This design was run with modified .lib files in place of the original ASAP7 PDK's. Gate delays, capacitances and power were changed (see the excerpt below), so these are not the results of the original ASAP7. The PDK's .lef, .gds and wire RC files are unchanged.

`src/rtl/pc_fetch_sequencer.sv`:
```
// pc_fetch_sequencer
//   Owns the architectural PC and sequences instruction fetch for the MIPS
//   datapath. Each instruction is requested from imem over a req/ack
//   handshake, held for decode until the datapath retires it, and then the
//   next PC is chosen: exception return, jump, taken branch or sequential.
//   An interrupt can be taken at retire; it saves the next PC in epc and
//   redirects fetch to IRQ_VEC. A fetch that waits too long for imem_ack
//   parks the block in a sticky fault state until reset.
//
// Ports
//   clk, rst              clock, synchronous active-high reset
//   imem_req/addr         fetch request and word address (= pc)
//   imem_ack/rdata        fetch completion and instruction word
//   ins, ins_valid        latched instruction and its valid flag for decode
//   pc, pcp4              address of ins and that address plus 4
//   resolve, stall        retire request and hazard hold from the datapath
//   branch, zero, jump    control-flow qualifiers for the retiring ins
//   imm, jTarget, eret    branch offset (words), jump field, exception return
//   INT, intr_ack         level interrupt request and entry pulse
//   epc                   saved return PC
//   fault                 sticky imem timeout indication

module pc_fetch_sequencer #(
   parameter logic [31:0] RESET_PC = 32'h0000_0000,
   parameter logic [31:0] IRQ_VEC  = 32'h0000_0080,
   parameter int unsigned TIMEOUT  = 15
) (
   input  logic        clk,
   input  logic        rst,
   output logic        imem_req,
   output logic [31:0] imem_addr,
   input  logic        imem_ack,
   input  logic [31:0] imem_rdata,
   output logic [31:0] ins,
   output logic        ins_valid,
   output logic [31:0] pc,
   output logic [31:0] pcp4,
   input  logic        resolve,
   input  logic        stall,
   input  logic        branch,
   input  logic        zero,
   input  logic        jump,
   input  logic [31:0] imm,
   input  logic [25:0] jTarget,
   input  logic        eret,
   input  logic        INT,
   output logic        intr_ack,
   output logic [31:0] epc,
   output logic        fault
);

   localparam int unsigned CntW = $clog2(TIMEOUT + 1);
   localparam logic [CntW-1:0] CntLast = CntW'(TIMEOUT - 1);
   localparam logic [31:0] AlignMask = 32'hFFFF_FFFC;

   typedef enum logic [2:0] {
      StIdle,
      StFetch,
      StIssue,
      StIrq,
      StFault
   } state_e;

   state_e          state;
   logic [CntW-1:0] wait_cnt;
   logic            ie;
   logic [31:0]     npc;
   logic            retire;
   logic            take_irq;

   // Offset bits above 29 fall off the word shift; the add wraps mod 2^32.
   logic [1:0] unused_imm;
   assign unused_imm = imm[31:30];

   assign imem_addr = pc;
   assign pcp4      = pc + 32'd4;
   assign retire    = resolve && !stall;
   // A simultaneous eret re-enables interrupts but the entry waits for the
   // next retire, so the return always lands first.
   assign take_irq  = INT && ie && !eret;

   always_comb begin
      npc = pcp4;
      if (eret) begin
         npc = epc;
      end else if (jump) begin
         npc = {pcp4[31:28], jTarget, 2'b00};
      end else if (branch && zero) begin
         npc = pcp4 + {imm[29:0], 2'b00};
      end
   end

   always_ff @(posedge clk) begin
      if (rst) begin
         state     <= StIdle;
         pc        <= RESET_PC & AlignMask;
         ins       <= 32'h0;
         ins_valid <= 1'b0;
         imem_req  <= 1'b0;
         intr_ack  <= 1'b0;
         epc       <= 32'h0;
         fault     <= 1'b0;
         ie        <= 1'b1;
         wait_cnt  <= '0;
      end else begin
         case (state)
            StIdle: begin
               state    <= StFetch;
               imem_req <= 1'b1;
            end

            StFetch: begin
               if (imem_ack) begin
                  ins       <= imem_rdata;
                  ins_valid <= 1'b1;
                  imem_req  <= 1'b0;
                  wait_cnt  <= '0;
                  state     <= StIssue;
               end else if (wait_cnt == CntLast) begin
                  // TIMEOUT request cycles have gone by without an ack.
                  imem_req <= 1'b0;
                  fault    <= 1'b1;
                  wait_cnt <= '0;
                  state    <= StFault;
               end else begin
                  wait_cnt <= wait_cnt + 1'b1;
               end
            end

            StIssue: begin
               if (retire) begin
                  ins_valid <= 1'b0;
                  pc        <= npc & AlignMask;
                  if (eret) begin
                     ie <= 1'b1;
                  end
                  if (take_irq) begin
                     epc      <= npc & AlignMask;
                     ie       <= 1'b0;
                     intr_ack <= 1'b1;
                     state    <= StIrq;
                  end else begin
                     imem_req <= 1'b1;
                     state    <= StFetch;
                  end
               end
            end

            StIrq: begin
               pc       <= IRQ_VEC & AlignMask;
               intr_ack <= 1'b0;
               imem_req <= 1'b1;
               state    <= StFetch;
            end

            StFault: begin
               imem_req  <= 1'b0;
               ins_valid <= 1'b0;
               fault     <= 1'b1;
            end

            default: begin
               state    <= StIdle;
               imem_req <= 1'b0;
            end
         endcase
      end
   end

endmodule

```
`config.mk`:
```
export PLATFORM = asap7
export DESIGN_NAME = pc_fetch_sequencer
export DESIGN_NICKNAME = d
export VERILOG_FILES = /design/src/rtl/pc_fetch_sequencer.sv
export SDC_FILE = /design/constraint.sdc
export NUM_CORES = 1
export LEC_CHECK = 0
export ABC_AREA = 0
export ABC_CLOCK_PERIOD_IN_PS = 580
export BC_NLDM_LIB_FILES = /design/modified/asap7sc7p5t_AO_RVT_FF_nldm_211120.lib /design/modified/asap7sc7p5t_INVBUF_RVT_FF_nldm_220122.lib /design/modified/asap7sc7p5t_OA_RVT_FF_nldm_211120.lib /design/modified/asap7sc7p5t_SIMPLE_RVT_FF_nldm_211120.lib /design/modified/asap7sc7p5t_SEQ_RVT_FF_nldm_220123.lib
export BUFFER_PORTS_ARGS = -buffer_cell BUFx2_ASAP7_75t_R
export CORE_UTILIZATION = 40
export CORNER = BC
export CTS_BUF_LIST = BUFx4_ASAP7_75t_R
export DETAILED_ROUTE_END_ITERATION = 8
export GPL_TIMING_DRIVEN = 1
export SLEW_MARGIN = 15
export SYNTH_ARGS = -nofsm -noshare
export SYNTH_HDL_FRONTEND = slang
export SYNTH_SLANG_ARGS = --single-unit
```
`constraint.sdc`:
```
# times in ps, capacitances in fF
create_clock -name clk -period 580 [get_ports clk]
set_clock_uncertainty 15 [all_clocks]
set_input_delay 116 -clock clk [delete_from_list [all_inputs] [get_ports clk]]
set_output_delay 116 -clock clk [all_outputs]
set_load 2 [all_outputs]
```
`asap7_excerpts/config.mk`:
```
# Excerpt of asap7/config.mk
# The design's config.mk overrides what is set with ?=.
export DONT_USE_CELLS          = *x1p*_ASAP7* *xp*_ASAP7*
export DONT_USE_CELLS          += SDF* ICG*
export MIN_ROUTING_LAYER       ?= M2
export MIN_CLK_ROUTING_LAYER   ?= M4
export MAX_ROUTING_LAYER       ?= M7
```
`asap7_excerpts/tech.lef`:
```
# Excerpt of asap7/lef/asap7_tech_1x_201209.lef
LAYER M1
  TYPE ROUTING ;
  DIRECTION VERTICAL ;
  PITCH 0.036 ;
  WIDTH 0.018 ;
END M1
LAYER M2
  TYPE ROUTING ;
  DIRECTION HORIZONTAL ;
  WIDTH 0.018 ;
  PITCH 0.045 0.036 ;
END M2
LAYER M3
  TYPE ROUTING ;
  DIRECTION VERTICAL ;
  PITCH 0.036 ;
  WIDTH 0.018 ;
END M3
LAYER M4
  TYPE ROUTING ;
  DIRECTION HORIZONTAL ;
  PITCH 0.048 ;
  WIDTH 0.024 ;
END M4
LAYER M5
  TYPE ROUTING ;
  DIRECTION VERTICAL ;
  PITCH 0.048 ;
  WIDTH 0.024 ;
END M5
LAYER M6
  TYPE ROUTING ;
  DIRECTION HORIZONTAL ;
  PITCH 0.064 ;
  WIDTH 0.032 ;
END M6
LAYER M7
  TYPE ROUTING ;
  DIRECTION VERTICAL ;
  PITCH 0.064 ;
  WIDTH 0.032 ;
  TYPE ROUTING ;
  DIRECTION VERTICAL ;
END M7
# Excerpt of asap7/lef/asap7sc7p5t_28_R_1x_220121a.lef
SITE asap7sc7p5t
  CLASS CORE ;
  SIZE 0.054 BY 0.270 ;
END asap7sc7p5t
```
`asap7_excerpts/setRC.tcl`:
```
# Excerpt of asap7/setRC.tcl
# Resistance in kohm and capacitance in fF, per um of wire. Final timing uses extracted values instead.
set_layer_rc -layer M2 -resistance 4.62311E-02 -capacitance 1.84542E-01
set_layer_rc -layer M3 -resistance 3.63251E-02 -capacitance 1.53955E-01
set_layer_rc -layer M4 -resistance 2.03083E-02 -capacitance 1.89434E-01
set_layer_rc -layer M5 -resistance 1.93005E-02 -capacitance 1.71593E-01
set_layer_rc -layer M6 -resistance 1.18619E-02 -capacitance 1.76146E-01
set_layer_rc -layer M7 -resistance 1.25311E-02 -capacitance 1.47030E-01
set_wire_rc -signal -resistance 3.23151E-02 -capacitance 1.73323E-01
set_wire_rc -clock -resistance 5.13971E-02 -capacitance 1.44549E-01
```
`asap7_excerpts/modified/cells.lib`:
```
/* modified .lib: these are not the original PDK's values */
/* An excerpt, not the whole library; the values are the modified ones that the flow read. It holds,
   for a selection of cell families, the type with the most total area after synthesis of run 1.
   Some cells of the worst setup path after synthesis of run 1 are included. Some of that path's
   arcs have their delay table, with only the index points near the path's slews and loads. Where
   several tables fit an arc's edges, the slowest sets its delay; tables that set no delay on this
   path are left out. Further tables are examples, with their first few index points only. Units and
   nominal conditions, the same in each file, are given once. Everything else is left out. */
/* /design/modified/asap7sc7p5t_AO_RVT_FF_nldm_211120.lib (modified) */
library (asap7sc7p5t_AO_RVT_FF_nldm_211120) {
  delay_model : table_lookup;
  capacitive_load_unit (1,ff);
  leakage_power_unit : "1pW";
  time_unit : "1ps";
  voltage_unit : "1V";
  nom_voltage : 0.77;
  lu_table_template (delay_template_7x7_x1) {
    variable_1 : input_net_transition;
    variable_2 : total_output_net_capacitance;
  }
  power_lut_template (power_template_7x7_x1) {
    variable_1 : input_transition_time;
    variable_2 : total_output_net_capacitance;
  }
  cell (AO21x1_ASAP7_75t_R) {
    area : 0.08748;
    leakage_power () {
      value : 150.088;
    }
    pin (Y) {
      direction : output;
      function : "(A1 * A2) + (B)";
      max_capacitance : 46.08;
      timing () {
        related_pin : "A1";
        timing_sense : positive_unate;
        timing_type : combinational;
        cell_rise (delay_template_7x7_x1) {
          index_1 ("5, 10, 20");
          index_2 ("0.72, 1.44");
          values ( \
            "7.87552, 9.32838", \
            "8.43629, 9.89152", \
            "9.36474, 10.8466" \
          );
        }
      }
      internal_power () {
        related_pin : "B";
        when : "(!A1 * !A2)";
        rise_power (power_template_7x7_x1) {
          index_1 ("5, 10");
          index_2 ("0.72, 1.44, 2.88");
          values ( \
            "0.067264, 0.0704284, 0.0731727", \
            "0.0640343, 0.0666382, 0.0694786" \
          );
        }
      }
    }
    pin (A1) {
      direction : input;
      capacitance : 0.589008;
      rise_capacitance : 0.589008;
      fall_capacitance : 0.581017;
    }
    pin (A2) {
      direction : input;
      capacitance : 0.602464;
      rise_capacitance : 0.602464;
      fall_capacitance : 0.602301;
    }
    pin (B) {
      direction : input;
      capacitance : 0.60274;
      rise_capacitance : 0.595477;
      fall_capacitance : 0.60274;
    }
  }
}
/* /design/modified/asap7sc7p5t_INVBUF_RVT_FF_nldm_220122.lib (modified) */
library (asap7sc7p5t_INVBUF_RVT_FF_nldm_211120) {
  lu_table_template (delay_template_7x7_x1) {
    variable_1 : input_net_transition;
    variable_2 : total_output_net_capacitance;
  }
  power_lut_template (power_template_7x7_x1) {
    variable_1 : input_transition_time;
    variable_2 : total_output_net_capacitance;
  }
  cell (BUFx2_ASAP7_75t_R) {
    area : 0.0729;
    leakage_power () {
      value : 84.3692;
    }
    pin (Y) {
      direction : output;
      function : "A";
      max_capacitance : 92.16;
      timing () {
        related_pin : "A";
        timing_sense : positive_unate;
        timing_type : combinational;
        cell_fall (delay_template_7x7_x1) {
          index_1 ("10, 20");
          index_2 ("5.76, 11.52");
          values ( \
            "20.4004, 27.1321", \
            "23.4433, 30.134" \
          );
        }
      }
      internal_power () {
        related_pin : "A";
        rise_power (power_template_7x7_x1) {
          index_1 ("5, 10, 20");
          index_2 ("1.44, 2.88");
          values ( \
            "0.159968, 0.167268", \
            "0.15518, 0.161536", \
            "0.151114, 0.155555" \
          );
        }
      }
    }
    pin (A) {
      direction : input;
      capacitance : 0.640517;
      rise_capacitance : 0.640517;
      fall_capacitance : 0.640144;
    }
  }
  cell (INVx1_ASAP7_75t_R) {
    area : 0.04374;
    leakage_power () {
      value : 35.8778;
    }
    pin (Y) {
      direction : output;
      function : "!A";
      max_capacitance : 46.08;
      timing () {
        related_pin : "A";
        timing_sense : negative_unate;
        timing_type : combinational;
        cell_rise (delay_template_7x7_x1) {
          index_1 ("5, 10");
          index_2 ("0.72, 1.44");
          values ( \
            "3.4492, 4.76071", \
            "4.43076, 5.87751" \
          );
        }
      }
    }
    pin (A) {
      direction : input;
      capacitance : 0.69739;
      rise_capacitance : 0.697352;
      fall_capacitance : 0.69739;
    }
  }
}
/* /design/modified/asap7sc7p5t_OA_RVT_FF_nldm_211120.lib (modified) */
library (asap7sc7p5t_OA_RVT_FF_nldm_211120) {
  lu_table_template (delay_template_7x7_x1) {
    variable_1 : input_net_transition;
    variable_2 : total_output_net_capacitance;
  }
  cell (OA211x2_ASAP7_75t_R) {
    area : 0.11664;
    leakage_power () {
      value : 197.766;
    }
    pin (Y) {
      direction : output;
      function : "(A1 * B * C) + (A2 * B * C)";
      max_capacitance : 92.16;
      timing () {
        related_pin : "B";
        timing_sense : positive_unate;
        timing_type : combinational;
        when : "(A1 * A2 * C)";
        cell_fall (delay_template_7x7_x1) {
          index_1 ("5, 10");
          index_2 ("1.44, 2.88");
          values ( \
            "28.3837, 31.5793", \
            "30.1415, 33.3334" \
          );
        }
      }
    }
    pin (A1) {
      direction : input;
      capacitance : 0.416698;
      rise_capacitance : 0.413212;
      fall_capacitance : 0.416698;
    }
    pin (A2) {
      direction : input;
      capacitance : 0.439223;
      rise_capacitance : 0.438952;
      fall_capacitance : 0.439223;
    }
    pin (B) {
      direction : input;
      capacitance : 0.336503;
      rise_capacitance : 0.336503;
      fall_capacitance : 0.331324;
    }
    pin (C) {
      direction : input;
      capacitance : 0.344391;
      rise_capacitance : 0.344391;
      fall_capacitance : 0.338139;
    }
  }
}
/* /design/modified/asap7sc7p5t_SIMPLE_RVT_FF_nldm_211120.lib (modified) */
library (asap7sc7p5t_SIMPLE_RVT_FF_nldm_250407) {
  lu_table_template (delay_template_7x7) {
    variable_1 : input_net_transition;
    variable_2 : total_output_net_capacitance;
  }
  cell (AND2x2_ASAP7_75t_R) {
    area : 0.08748;
    cell_leakage_power : 111.495;
    leakage_power () {
      value : 111.495;
    }
    pin (Y) {
      direction : output;
      function : "(A * B)";
      max_capacitance : 92.16;
    }
    pin (A) {
      direction : input;
      capacitance : 0.531595;
      rise_capacitance : 0.531595;
      fall_capacitance : 0.520982;
    }
    pin (B) {
      direction : input;
      capacitance : 0.54239;
      rise_capacitance : 0.541571;
      fall_capacitance : 0.54239;
    }
  }
  cell (AND3x1_ASAP7_75t_R) {
    area : 0.08748;
    pin (Y) {
      direction : output;
      function : "(A * B * C)";
      max_capacitance : 46.08;
      timing () {
        related_pin : "C";
        timing_sense : positive_unate;
        timing_type : combinational;
        cell_fall (delay_template_7x7) {
          index_1 ("10, 20");
          index_2 ("0.72, 1.44");
          values ( \
            "10.0891, 11.5913", \
            "12.3004, 13.8276" \
          );
        }
      }
    }
    pin (A) {
      direction : input;
      capacitance : 0.614123;
      rise_capacitance : 0.613277;
      fall_capacitance : 0.614123;
    }
    pin (B) {
      direction : input;
      capacitance : 0.5757;
      rise_capacitance : 0.5757;
      fall_capacitance : 0.565199;
    }
    pin (C) {
      direction : input;
      capacitance : 0.606692;
      rise_capacitance : 0.606692;
      fall_capacitance : 0.595469;
    }
  }
  cell (MAJx2_ASAP7_75t_R) {
    area : 0.13122;
    cell_leakage_power : 202.546;
    leakage_power () {
      value : 202.546;
    }
    pin (Y) {
      direction : output;
      function : "(A * B) + (A * C) + (B * C)";
      max_capacitance : 92.16;
      timing () {
        related_pin : "A";
        timing_sense : positive_unate;
        timing_type : combinational;
        cell_rise (delay_template_7x7) {
          index_1 ("5, 10");
          index_2 ("1.44, 2.88");
          values ( \
            "15.2387, 17.5963", \
            "16.5631, 18.9171" \
          );
        }
      }
    }
    pin (A) {
      direction : input;
      capacitance : 0.627085;
      rise_capacitance : 0.627085;
      fall_capacitance : 0.626794;
    }
    pin (B) {
      direction : input;
      capacitance : 1.18816;
      rise_capacitance : 1.17767;
      fall_capacitance : 1.18816;
    }
    pin (C) {
      direction : input;
      capacitance : 1.02321;
      rise_capacitance : 1.02078;
      fall_capacitance : 1.02321;
    }
  }
  cell (NAND2x1_ASAP7_75t_R) {
    area : 0.08748;
    cell_leakage_power : 113.185;
    leakage_power () {
      value : 113.185;
    }
    pin (Y) {
      direction : output;
      function : "(!A) + (!B)";
      max_capacitance : 46.08;
      timing () {
        related_pin : "A";
        timing_sense : negative_unate;
        timing_type : combinational;
        cell_rise (delay_template_7x7) {
          index_1 ("5, 10, 20");
          index_2 ("0.72, 1.44");
          values ( \
            "8.68553, 10.9281", \
            "10.5213, 12.7772", \
            "13.7696, 16.4538" \
          );
        }
      }
    }
    pin (A) {
      direction : input;
      capacitance : 0.981872;
      rise_capacitance : 0.981872;
      fall_capacitance : 0.951232;
    }
    pin (B) {
      direction : input;
      capacitance : 0.9833;
      rise_capacitance : 0.981835;
      fall_capacitance : 0.9833;
    }
  }
  cell (NOR2x1_ASAP7_75t_R) {
    area : 0.08748;
    cell_leakage_power : 41.2856;
    leakage_power () {
      value : 41.2856;
    }
    pin (Y) {
      direction : output;
      function : "(!A * !B)";
      max_capacitance : 46.08;
      timing () {
        related_pin : "A";
        timing_sense : negative_unate;
        timing_type : combinational;
        cell_rise (delay_template_7x7) {
          index_1 ("5, 10, 20");
          index_2 ("0.72, 1.44, 2.88");
          values ( \
            "4.87375, 6.23068, 8.88466", \
            "5.74918, 7.14942, 9.81667", \
            "6.87701, 8.54648, 11.5102" \
          );
        }
      }
    }
    pin (A) {
      direction : input;
      capacitance : 1.03497;
      rise_capacitance : 1.00011;
      fall_capacitance : 1.03497;
    }
    pin (B) {
      direction : input;
      capacitance : 1.04898;
      rise_capacitance : 1.04898;
      fall_capacitance : 1.04712;
    }
  }
  cell (OR3x1_ASAP7_75t_R) {
    area : 0.08748;
    cell_leakage_power : 128.868;
    leakage_power () {
      value : 128.868;
    }
    pin (Y) {
      direction : output;
      function : "(A) + (B) + (C)";
      max_capacitance : 46.08;
    }
    pin (A) {
      direction : input;
      capacitance : 0.705991;
      rise_capacitance : 0.705991;
      fall_capacitance : 0.704664;
    }
    pin (B) {
      direction : input;
      capacitance : 0.662242;
      rise_capacitance : 0.649577;
      fall_capacitance : 0.662242;
    }
    pin (C) {
      direction : input;
      capacitance : 0.697969;
      rise_capacitance : 0.683816;
      fall_capacitance : 0.697969;
    }
  }
  cell (OR4x1_ASAP7_75t_R) {
    area : 0.10206;
    pin (Y) {
      direction : output;
      function : "(A) + (B) + (C) + (D)";
      max_capacitance : 46.08;
      timing () {
        related_pin : "B";
        timing_sense : positive_unate;
        timing_type : combinational;
        cell_fall (delay_template_7x7) {
          index_1 ("10, 20, 40");
          index_2 ("0.72, 1.44, 2.88");
          values ( \
            "29.1292, 32.5223, 38.0695", \
            "31.6549, 35.0395, 40.5893", \
            "36.1978, 39.7141, 45.3479" \
          );
        }
      }
    }
    pin (A) {
      direction : input;
      capacitance : 0.709484;
      rise_capacitance : 0.709484;
      fall_capacitance : 0.70781;
    }
    pin (B) {
      direction : input;
      capacitance : 0.662737;
      rise_capacitance : 0.650316;
      fall_capacitance : 0.662737;
    }
    pin (C) {
      direction : input;
      capacitance : 0.661321;
      rise_capacitance : 0.647639;
      fall_capacitance : 0.661321;
    }
    pin (D) {
      direction : input;
      capacitance : 0.680878;
      rise_capacitance : 0.666004;
      fall_capacitance : 0.680878;
    }
  }
  cell (TIELOx1_ASAP7_75t_R) {
    area : 0.04374;
    cell_leakage_power : 2.36906;
    leakage_power () {
      value : 2.36906;
    }
    pin (L) {
      direction : output;
      function : "0";
    }
  }
  cell (XNOR2x2_ASAP7_75t_R) {
    area : 0.16038;
    cell_leakage_power : 206.849;
    leakage_power () {
      value : 206.849;
    }
    pin (Y) {
      direction : output;
      function : "(A * B) + (!A * !B)";
      max_capacitance : 92.16;
      timing () {
        related_pin : "A";
        timing_sense : non_unate;
        timing_type : combinational;
        cell_rise (delay_template_7x7) {
          index_1 ("5, 10, 20");
          index_2 ("1.44, 2.88");
          values ( \
            "13.6853, 15.1818", \
            "14.4479, 15.9479", \
            "15.7825, 17.2806" \
          );
        }
      }
    }
    pin (A) {
      direction : input;
      capacitance : 1.10388;
      rise_capacitance : 1.09735;
      fall_capacitance : 1.10388;
    }
    pin (B) {
      direction : input;
      capacitance : 1.03463;
      rise_capacitance : 1.03463;
      fall_capacitance : 0.936581;
    }
  }
}
/* /design/modified/asap7sc7p5t_SEQ_RVT_FF_nldm_220123.lib (modified) */
library (asap7sc7p5t_SEQ_RVT_FF_nldm_220123) {
  lu_table_template (delay_template_7x7) {
    variable_1 : input_net_transition;
    variable_2 : total_output_net_capacitance;
  }
  power_lut_template (passive_power_template_7x1) {
    variable_1 : input_transition_time;
  }
  cell (DFFHQNx1_ASAP7_75t_R) {
    area : 0.2916;
    leakage_power () {
      value : 182.345;
    }
    pin (QN) {
      direction : output;
      function : "IQN";
      max_capacitance : 46.08;
      timing () {
        related_pin : "CLK";
        timing_sense : non_unate;
        timing_type : rising_edge;
        cell_fall (delay_template_7x7) {
          index_1 ("5, 10");
          index_2 ("1.44, 2.88");
          values ( \
            "25.0523, 29.0958", \
            "26.122, 30.1665" \
          );
        }
      }
    }
    pin (CLK) {
      direction : input;
      capacitance : 0.574211;
      rise_capacitance : 0.569194;
      fall_capacitance : 0.574211;
      internal_power () {
        when : "(!D * !QN)";
        fall_power (passive_power_template_7x1) {
          index_1 ("5, 10");
          values ( \
            "0.671543, 0.666122" \
          );
        }
      }
    }
    pin (D) {
      direction : input;
      capacitance : 0.683485;
      rise_capacitance : 0.683485;
      fall_capacitance : 0.681182;
    }
    ff (IQN,IQNN) {
      clocked_on : "CLK";
      next_state : "!D";
    }
  }
}
```
# results with the modified .lib
# ---- Cells and area after synthesis of run 1, for the excerpt's cell types
# lib_cell n area_um2
set synth_cells_by_type {}
lappend synth_cells_by_type {DFFHQNx1 104 30.326}
lappend synth_cells_by_type {BUFx2 153 11.154}
lappend synth_cells_by_type {AO21x1 116 10.148}
lappend synth_cells_by_type {OA211x2 72 8.398}
lappend synth_cells_by_type {XNOR2x2 51 8.179}
lappend synth_cells_by_type {INVx1 158 6.911}
lappend synth_cells_by_type {AND2x2 66 5.774}
lappend synth_cells_by_type {NAND2x1 63 5.511}
lappend synth_cells_by_type {OR3x1 53 4.636}
lappend synth_cells_by_type {AND3x1 43 3.762}
lappend synth_cells_by_type {NOR2x1 33 2.887}
lappend synth_cells_by_type {OR4x1 26 2.654}
lappend synth_cells_by_type {MAJx2 9 1.181}
lappend synth_cells_by_type {TIELOx1 1 0.044}
lappend synth_cells_by_type {{types not in the excerpt (29)} 320 42.880}
lappend synth_cells_by_type {{all cells} 1268 144.444}

# ---- Cell delays on the worst setup path before layout of run 1
# Ideal clock, no wire load.
dict set report synth_path_start {
  kind {register to register}
  launch_clk_at_ps 0.0
}
# lib_cell pins edge_in_out input_slew_ps load_cap_fF arc_delay_ps t_out_ps
set synth_arcs {}
lappend synth_arcs {DFFHQNx1 {CLK to QN} {rise to fall} 0.0 2.64 27.4 27.4}
lappend synth_arcs {BUFx2 {A to Y} {fall to fall} 16.5 6.64 23.4 50.7}
lappend synth_arcs {OR5x1 {A to Y} {fall to fall} 18.9 0.77 33.4 84.1}
lappend synth_arcs {BUFx3 {A to Y} {fall to fall} 13.8 6.47 19.3 103.4}
lappend synth_arcs {OR3x2 {B to Y} {fall to fall} 13.6 4.48 36.9 140.3}
lappend synth_arcs {OR4x1 {B to Y} {fall to fall} 21.1 0.77 32.1 172.5}
lappend synth_arcs {BUFx3 {A to Y} {fall to fall} 12.1 5.53 18.0 190.5}
lappend synth_arcs {AND3x1 {C to Y} {fall to fall} 12.1 0.66 10.4 200.9}
lappend synth_arcs {OR4x1 {C to Y} {fall to fall} 4.8 3.04 38.9 239.8}
lappend synth_arcs {OR3x1 {B to Y} {fall to fall} 25.3 1.06 29.0 268.9}
lappend synth_arcs {OR2x2 {B to Y} {fall to fall} 12.4 1.26 21.4 290.3}
lappend synth_arcs {OR4x1 {D to Y} {fall to fall} 9.0 1.63 34.9 325.2}
lappend synth_arcs {AND3x1 {C to Y} {fall to fall} 17.4 1.36 13.1 338.3}
lappend synth_arcs {OR3x1 {B to Y} {fall to fall} 7.2 0.33 21.6 359.9}
lappend synth_arcs {OA211x2 {B to Y} {fall to fall} 7.9 0.77 27.9 387.8}
lappend synth_arcs {BUFx3 {A to Y} {fall to fall} 10.6 0.68 12.7 400.5}
dict set report synth_path_end {
  arrival_time_ps 400.5
  required_ps 561.2
  slack_ps 160.7
}

# results with the modified .lib
==> impl_metrics.py, run 1 <==
metrics = {
    "placement": {
        "io_buffers": 253,
        "pre_cts_ws_ps": 114,
        "place_congestion": 0.575,
        "hpwl_um": 3080,
    },
    "sta": {
        "whs_ps": 13.4,
        "finalSetupTns_ps": 0,
        "rsz0062_at_grt": "no",
        "hold_violations": 0,
        "fin_ws_ps": 99.5,
        "finalCritPeriodShare": 0.828,
        "maxSlewViolCount": 0,
        "setup_viol": 0,
        "fmax_mhz": 2080,
        "min_period_ps": 481,
        "worst_pin_slew_ps": 172,
        "timing.slew.headroom": 0.462,
    },
    "synth": {
        "synth-xor-area-share": 0.0744,
        "synth-seq-area-share": 0.210,
        "syn-cell-area_um2": 144,
        "synth_warnings": 1,
        "syn_avg_cell_area_um2": 0.114,
        "synth_fa_ha_area_frac": 0.0110,
        "synth_top_area_frac": 0.210,
        "synth_compound_area_frac": 0.348,
        "yosysTopAreaCell": "DFFHQNx1",
        "synth-simple-area-share": 0.228,
        "synthTopCellsByArea": "DFFHQNx1 21%, BUFx2 7.7%, AO21x1 7.0%",
        "synthArstFlopShare": 0,
        "ys.flop_type": "DFFHQNx1",
        "synth_comb_area_leader": "compound AO/OA/AOI/OAI gates",
        "yosysUniqueCellTypes": 43,
        "synth_cells": 1268,
        "yosys_register_bits": 104,
    },
    "clock_network": {
        "cts_post_setup_buffers_inserted": 0,
        "clockBufferDepth": 2,
        "cts_tree": "built",
        "cts_num_sinks": 104,
        "cts_hold_repair.buffers": 0,
        "post_cts_resized": 0,
        "path_clk_slew_ps": 24,
        "htreeDepth": 3,
        "numCtsBuffers": 9,
        "clk_latency_ps": 52,
        "cts_root_buffer": "BUFx4",
    },
    "power_and_ir_drop": {
        "ir_drop_mv": 1.65,
        "p_leak_uw": 0.151,
        "power_density_nw_per_um2": 3700,
    },
    "floorplan": {
        "die_area_um2": 441,
        "initial_utilization": 0.403,
        "ios": 264,
        "die_x_um": 21.0,
        "coreArea_um2": 358,
        "die_h_um": 21.0,
        "rows": 70,
    },
    "global_route": {
        "grt_max_degree": 70,
        "grt_pass1_wl_um": 5980,
        "track_usage": 0.107,
        "grt_pass1_vias": 10900,
        "grt_remaining_overflow": 0,
    },
    "detailed_routing": {
        "drc_errors": 0,
        "via_count": 12000,
        "firstDrtPassIters": 5,
        "drt_iter0_markers": 227,
        "via_per_inst": 7.85,
        "wire_per_inst_um": 2.60,
        "totalWireLength_um": 4000,
        "ant_nets": 0,
    },
    "worst_setup_path": {
        "worst-path-max-fanout": 8,
        "worstPathRequired_ps": 449,
        "crit_type": "flop to primary output",
        "crit_path_end_kind": "primary output",
        "critPathLaunchType": "flop",
        "worstPathArrival_ps": 350,
    },
    "layout": {
        "fin_util": 0.441,
        "fin_nets": 1491,
        "n_antenna_cell": 0,
        "drive_gt1_frac": 0.438,
        "fill_cells": 1953,
        "area_growth_pct": 9.40,
    },
    "run": {
        "max_cap_viol_count": 0,
    },
    "worst_hold_path": {
        "hold_path.class": "flop to flop",
    },
    "run_status": {
        "outcome": "completed",
    },
}
==> Yosys cell counts, types with 17 or more instances <==
library cell	n
BUFx2	153
OAI22x1	20
AO21x1	116
OAI21x1	32
OR4x1	26
AOI211x1	19
AND3x1	43
OR3x1	53
XNOR2x2	51
AOI21x1	22
AO32x1	17
DFFHQNx1	104
AND2x2	66
INVx1	158
OA21x2	51
OR2x2	28
NOR2x1	33
NAND2x1	63
OA211x2	72
==> state kept, by name (all words and copies together) (netlist names) <==
| signal | count |
|---|---|
| ins | 32 |
| epc | 30 |
| imem_addr | 30 |
| wait_cnt | 4 |
| state | 3 |
| fault | 1 |
| ie | 1 |
| imem_req | 1 |
| ins_valid | 1 |
| intr_ack | 1 |
==> layout make-up <==
cell class	instances	area, um^2	share of cell area
multi-input cells	848	95.6	0.605
flip-flops and latches	104	30.3	0.192
inverters	158	6.91	0.0437
tie cells	8	0.350	0.00221
clock buffers	11	1.12	0.00710
well taps	140	4.08	0.0258
clock inverters	5	0.335	0.00212
repair buffers	260	19.3	0.122
==> through the flow <==
stage / area [um^2] / total power [uW] / std cells
floorplan: 145 / 428 / 1275
global placement: 156 / 460 / 1517
detailed placement: 156 / 460 / 1517
CTS: 158 / 586 / 1533
global route: 158 / 604 / 1534
finish: 158 / 585 / 1534
==> critical path: stages (launching register included) <==
cell and delay, ps:
DFFHQNx1 41, OR5x1 68, OR3x2 52, OR4x1 58, OR4x1 41, XNOR2x2 17
BUFx2 15
==> kinds of logic after synthesis <==
family / count (synthesis)
AO/OA/AOI/OAI: 417
XOR/XNOR: 67
adder cells (fa/ha/maj): 11
other: 1
AND/OR/NAND/NOR: 353
flip-flops: 104
buffers and inverters: 315
==> cell usage in the layout (no fill, tap or decap), drive strengths merged, types with 9 or more instances in the layout <==
| master | netlist | layout |
|---|---|---|
| AND2 | 66 | 66 |
| AND3 | 43 | 43 |
| AND4 | 16 | 16 |
| AO21 | 116 | 116 |
| AO221 | 14 | 14 |
| AO32 | 17 | 17 |
| AOI21 | 22 | 22 |
| AOI211 | 19 | 19 |
| BUF | 157 | 271 |
| DFFHQN | 104 | 104 |
| INV | 158 | 163 |
| MAJ | 9 | 9 |
| NAND2 | 63 | 63 |
| NOR2 | 33 | 33 |
| NOR3 | 12 | 12 |
| OA21 | 51 | 51 |
| OA211 | 72 | 72 |
| OA22 | 10 | 10 |
| OA31 | 11 | 11 |
| OAI21 | 32 | 32 |
| OAI22 | 20 | 20 |
| OR2 | 28 | 28 |
| OR3 | 54 | 54 |
| OR4 | 26 | 26 |
| XNOR2 | 51 | 51 |
| XOR2 | 16 | 16 |
==> path summary, 6_finish.rpt <==
check / startpoint / to / slack (ps) / cells after the start
max reg2reg: imem_addr[6]$_SDFFE_PP0P_ / epc[31]$_SDFFE_PP0P_ / 115 / 13
min: epc[29]$_SDFFE_PP0P_ / epc[29]$_SDFFE_PP0P_ / 13 / 1
max: imem_addr[6]$_SDFFE_PP0P_ / pcp4[31] / 99 / 6
min reg2reg: epc[29]$_SDFFE_PP0P_ / epc[29]$_SDFFE_PP0P_ / 13 / 1
==> layer usage <==
| layer | wire (um) | part of all wire | global-route usage | vias up |
|---|---|---|---|---|
| M7 | 0 | 0 | 0 | - |
| M6 | 0 | 0 | 0 | 0 |
| M5 | 152 | 0.038 | 0.0249 | 0 |
| M3 | 1900 | 0.47 | 0.213 | 724 |
| M1 | - | - | - | 4608 |
| M4 | 418 | 0.10 | 0.0356 | 158 |
| M2 | 1530 | 0.38 | 0.247 | 6550 |
==> report_power, final <==
| part | switching [uW] | total, uW | internal (uW) |
|---|---|---|---|
| Sequential | 8.23 | 276 | 268 |
| Clock | 99.4 | 134 | 34.5 |
| Combinational | 105 | 175 | 69.9 |
Power figures use the tool's default switching activity.
==> inputs of run 2 (changes only) <==
Settings changed: ABC_AREA 0 to 1, ABC_CLOCK_PERIOD_IN_PS 580 to 400, PLACE_DENSITY set to 0.66.
Clock period 580 ps to 400 ps, I/O delays scaled along.
# results with the modified .lib
==> impl_metrics.py, run 2 <==
metrics = {
    "clock_network": {
        "cts_root_buffer": "BUFx4",
        "clk_latency_ps": 53,
        "cts_hold_repair.buffers": 0,
        "htreeDepth": 3,
        "clockBufferDepth": 2,
        "cts_post_setup_buffers_inserted": 0,
        "cts_tree": "built",
        "path_clk_slew_ps": 25,
        "cts_num_sinks": 104,
        "numCtsBuffers": 9,
        "post_cts_resized": 0,
    },
    "placement": {
        "pre_cts_ws_ps": 80.1,
        "io_buffers": 253,
        "dpl.cell_count": 1579,
        "place_congestion": 0.594,
        "hpwl_um": 2840,
    },
    "sta": {
        "whs_ps": 14.9,
        "maxSlewViolCount": 0,
        "worst_pin_slew_ps": 180,
        "hold_violations": 0,
        "fmax_mhz": 3140,
        "finalCritPeriodShare": 0.796,
        "fin_ws_ps": 81.6,
        "finalSetupTns_ps": 0,
        "min_period_ps": 318,
        "rsz0062_at_grt": "no",
        "setup_viol": 0,
        "timing.slew.headroom": 0.436,
    },
    "detailed_routing": {
        "wl_m2_um": 1300,
        "wire_per_inst_um": 2.18,
        "top_layer": "M5",
        "firstDrtPassIters": 4,
        "totalWireLength_um": 3480,
        "drt_iter0_markers": 177,
        "ant_nets": 0,
        "wl_m4_um": 418,
        "via_per_inst": 6.84,
        "wl_m3_um": 1620,
        "via_count": 10900,
        "drc_errors": 0,
    },
    "synth": {
        "synth_top_area_frac": 0.224,
        "synth-seq-area-share": 0.224,
        "synthTopCellsByArea": "DFFHQNx1 22%, NOR2x1 13%, AOI21x1 12%",
        "syn-cell-area_um2": 136,
        "synth-xor-area-share": 0.0666,
        "synth_warnings": 1,
        "synth_cells": 1264,
        "synthArstFlopShare": 0,
        "synth_compound_area_frac": 0.307,
        "yosysUniqueCellTypes": 39,
        "synth_commonest_cells": "281 x INVx1, 195 x NOR2x1, 135 x AOI21x1, 130 x OA21x2, 104 x DFFHQNx1",
        "synth-simple-area-share": 0.256,
        "yosysTopAreaCell": "DFFHQNx1",
        "syn_avg_cell_area_um2": 0.107,
        "yosys_register_bits": 104,
        "synth_fa_ha_area_frac": 0.00592,
        "ys.flop_type": "DFFHQNx1",
        "yosysMostFrequentCell": "INVx1",
        "synth_comb_area_leader": "compound AO/OA/AOI/OAI gates",
    },
    "worst_setup_path": {
        "crit_path_frequent_cell": "NOR2x2",
        "cpPeakStageDelay_ps": 40,
        "worst-path-max-fanout": 9,
        "worstPathRequired_ps": 305,
        "crit_buf_inv": 2,
        "crit_path_end_kind": "primary output",
        "worstPathArrival_ps": 223,
        "crit_slowest_cell": "DFFHQNx1",
        "critPathTopFamily": "simple AND/OR/NAND/NOR gates",
        "critPathLaunchType": "flop",
        "crit_chain": "NOR2x2 -> INVx2 -> NOR2x2 -> AND3x1 -> AND2x2 -> AND4x1 -> XOR2x2 -> BUFx2",
        "crit_type": "flop to primary output",
    },
    "layout": {
        "mostFrequentLayoutCells": "281 x INVx1, 253 x BUFx2, 195 x NOR2x1",
        "fin_nets": 1558,
        "instances_no_fill": 1595,
        "area_growth_pct": 13.9,
        "drive_gt1_frac": 0.385,
        "largest_register_ffs": 32,
        "final_common_cell": "INVx1",
        "largest-register": "ins",
        "n_antenna_cell": 0,
    },
    "floorplan": {
        "die_x_um": 20.4,
        "die_area_um2": 416,
        "coreArea_um2": 332,
        "ios": 264,
        "rows": 67,
        "die_h_um": 20.4,
        "initial_utilization": 0.408,
    },
    "power_and_ir_drop": {
        "ir_drop_mv": 2.25,
        "power_density_nw_per_um2": 5570,
        "p_leak_uw": 0.137,
    },
    "global_route": {
        "grt_remaining_overflow": 0,
        "grt_pass1_vias": 10100,
        "grt_max_degree": 63,
        "track_usage": 0.101,
        "grt_pass1_wl_um": 5240,
    },
    "run_status": {
        "outcome": "completed",
    },
    "run": {
        "max_cap_viol_count": 0,
    },
    "worst_hold_path": {
        "hold_path.class": "flop to flop",
    },
}
run 2: changes by cell type after synthesis, sizes merged, moves of 37 or more:
| cell | change |
|---|---|
| AO21 | -72 |
| XNOR2 | -37 |
| OR3 | -54 |
| NOR2 | +183 |
| OA21 | +79 |
| BUF | -69 |
| INV | +127 |
| AOI21 | +113 |
| OA211 | -64 |
run 2: final timing paths:
check                                  from                    endpoint  slack [ps]  cells past startpoint
setup reg to reg  imem_addr[2]$_SDFFE_PP0P_  imem_addr[31]$_SDFFE_PP0P_         111                     18
hold reg to reg        epc[29]$_SDFFE_PP0P_        epc[29]$_SDFFE_PP0P_          15                      2
setup / recovery  imem_addr[2]$_SDFFE_PP0P_                    pcp4[31]          82                      8
hold / removal         epc[29]$_SDFFE_PP0P_        epc[29]$_SDFFE_PP0P_          15                      2
run 2: stage by stage:
step	instance area [um^2]	total power [uW]	utilization
after detailed placement	152	659	0.459
after global placement	152	658	0.459
after floorplan	136	603	-
after CTS	154	864	0.465
after global routing	154	888	0.465
final	154	861	0.465
run 2: cell type report:
cell class                 instances  area (um^2)
timing repair buffer             262         19.2
tap                              134         3.91
sequential                       104         30.3
inverter                         285         12.5
multi-input combinational        786         86.2
clock inverter                     7         1.02
clock buffer                       9        0.919
tie                                8        0.350
fill                            1863          178
run 2: metal layers:
layer,up-vias,GRT usage
M3,630,0.200
M1,4281,-
M2,5834,0.227
M4,168,0.0389
M5,0,0.0256
M6,0,0
M7,-,0
run 2: kinds of logic after synthesis:
logic type	Yosys count
adders and majority gates	5
and+or+nand+nor	352
xor gates and xnor gates	56
DFF	104
buffers and inverters	373
AOI/OAI and AO/OA	373
other	1
run 2: where the power goes:
group / total [uW] / switching, uW / internal (uW)
Sequential: 403 / 10.7 / 392
Combinational: 242 / 151 / 91.6
Clock: 216 / 168 / 48.2
Total: 861 / 329 / 532
run 2: worst min-delay path: stages, from the launching register on:
cell      delay [ps]
DFFHQNx1          28
AO21x1             8
AOI21x1            4
==> inputs of run 3 (changes only) <==
Settings changed: ABC_CLOCK_PERIOD_IN_PS 400 to 290.
Clock period 400 ps to 290 ps, I/O delays scaled along.
# results with the modified .lib
==> impl_metrics.py, run 3 (same netlist as run 2, synthesis figures left out) <==
metrics = {
    "run_status": {
        "outcome": "completed",
    },
    "global_route": {
        "grt_remaining_overflow": 0,
        "grt_pass1_wl_um": 5240,
        "track_usage": 0.100,
        "grt_pass1_vias": 10100,
        "grt_max_degree": 43,
    },
    "floorplan": {
        "die_area_um2": 416,
        "die_x_um": 20.4,
        "coreArea_um2": 332,
        "ios": 264,
        "initial_utilization": 0.408,
        "die_h_um": 20.4,
        "rows": 67,
    },
    "power_and_ir_drop": {
        "p_switching_uw": 427,
        "p_int_uw": 733,
        "clkPwrFrac": 0.232,
        "ir_drop_mv": 3.05,
        "seqPwrFrac": 0.478,
        "power_density_nw_per_um2": 7460,
        "switching_share": 0.368,
        "total_power_uw": 1160,
        "comb_power_share": 0.289,
        "p_leak_uw": 0.139,
    },
    "clock_network": {
        "clockBufferDepth": 2,
        "htreeDepth": 3,
        "path_clk_slew_ps": 24,
        "clk_latency_ps": 50,
        "numCtsBuffers": 9,
        "cts_root_buffer": "BUFx4",
        "cts_hold_repair.buffers": 0,
        "cts_num_sinks": 104,
        "cts_tree": "built",
    },
    "detailed_routing": {
        "drt_iter0_markers": 154,
        "firstDrtPassIters": 4,
        "via_per_inst": 6.76,
        "ant_nets": 0,
        "via_count": 10900,
        "drc_errors": 0,
        "totalWireLength_um": 3490,
        "wire_per_inst_um": 2.16,
    },
    "worst_setup_path": {
        "worstPathRequired_ps": 217,
        "crit_type": "flop to primary output",
        "crit_slowest_cell": "DFFHQNx1",
        "critPathLaunchType": "flop",
        "crit_path_end_kind": "primary output",
        "crit_chain": "NOR2x2 -> AND2x2 -> AND3x2 -> AND2x2 -> AND4x1 -> XOR2x2 -> BUFx2",
        "worstPathArrival_ps": 208,
        "cpPeakStageDelay_ps": 39,
        "critPathTopFamily": "simple AND/OR/NAND/NOR gates",
        "crit_path_frequent_cell": "AND2x2",
        "worst-path-max-fanout": 5,
        "crit_buf_inv": 1,
    },
    "layout": {
        "largest-register": "ins",
        "area_growth_pct": 14.7,
        "n_antenna_cell": 0,
        "drive_gt1_frac": 0.393,
        "largest_register_ffs": 32,
        "final_common_cell": "INVx1",
        "instances_no_fill": 1611,
        "mostFrequentLayoutCells": "281 x INVx1, 253 x BUFx2, 195 x NOR2x1",
        "fin_nets": 1574,
    },
    "placement": {
        "dpl.cell_count": 1589,
        "io_buffers": 253,
        "pre_cts_ws_ps": -2.79,
        "place_congestion": 0.605,
        "hpwl_um": 2860,
    },
    "sta": {
        "worst_pin_slew_ps": 116,
        "fmax_mhz": 3560,
        "setup_viol": 0,
        "finalSetupTns_ps": 0,
        "min_period_ps": 281,
        "fin_ws_ps": 9.47,
        "maxSlewViolCount": 0,
        "hold_violations": 0,
        "rsz0062_at_grt": "no",
        "finalCritPeriodShare": 0.967,
        "timing.slew.headroom": 0.637,
    },
    "run": {
        "max_cap_viol_count": 0,
    },
    "worst_hold_path": {
        "hold_path.class": "primary input to flop",
    },
}
run 3: cell types whose count changed in the layout (fill, tap and decap cells not counted), sizes merged:
cell     change
BUF         +17
CKINVDC      -1
run 3: final timing paths:
check	depth (start not counted)	slack (ps)	endpoint	start
worst max register to register	18	9	imem_addr[25]$_SDFFE_PP0P_	imem_addr[2]$_SDFFE_PP0P_
worst min-delay path	2	10	ins[8]$_SDFFE_PP0P_	imem_rdata[8]
worst min register to register	2	15	epc[15]$_SDFFE_PP0P_	epc[15]$_SDFFE_PP0P_
worst max-delay path	7	9	pcp4[31]	imem_addr[6]$_SDFFE_PP0P_
run 3: final cells by class:
type / count / area, um^2
clock inverters: 6 / 0.467
multi-input cells: 786 / 86.2
well taps: 134 / 3.91
tie cells: 8 / 0.350
clock buffers: 10 / 1.02
repair buffers: 278 / 20.7
flip-flops and latches: 104 / 30.3
inverters: 285 / 12.5
fillers: 1801 / 177
run 3: worst reg2reg max path: stages (launching register included):
cell	delay, ps
DFFHQNx2	34
BUFx3	18
XOR2x2	18
INVx1	6
FAx1	27
FAx1	27
NOR3x1	9
INVx1	6
AOI21x1	9
AOI21x1	8
BUFx3	14
OAI21x1	16
AOI21x1	8
OAI21x1	13
XOR2x2	15
AOI21x1	7
INVx1	7
AO21x1	11
AOI21x1	5
run 3: power by group through the flow:
stage	combinational, uW	sequential, uW	clock, uW
after floorplan	257	574	0
after global placement	334	575	0
after detailed placement	335	576	0
after CTS	336	555	271
after global routing	353	557	286
final	336	555	270
run 3: stage by stage:
step	cell area, um^2	util	hold WS [ps]
after global routing	156	0.468	7.21
after detailed placement	153	0.462	14.3
after floorplan	136	-	13.5
after CTS	155	0.467	8.82
final	156	0.468	10.4
after global placement	153	0.462	14.0
run 3: routing by layer:
| metal | vias up | wire length, um | track usage |
|---|---|---|---|
| M2 | 5765 | 1320 | 0.224 |
| M6 | 0 | 0 | 0 |
| M7 | - | 0 | 0 |
| M5 | 0 | 141 | 0.0240 |
| M4 | 163 | 386 | 0.0374 |
| M3 | 651 | 1640 | 0.202 |
| M1 | 4315 | - | - |
run 3: timing repair:
| item | CTS | global route |
|---|---|---|
| resized for setup | 1 | 1 |
| cloned | 0 | 0 |
| setup buffers | 3 | 3 |
| hold endpoints to repair | 0 | 0 |
| pin swaps | 0 | 1 |
| setup endpoints to repair | 1 | 1 |
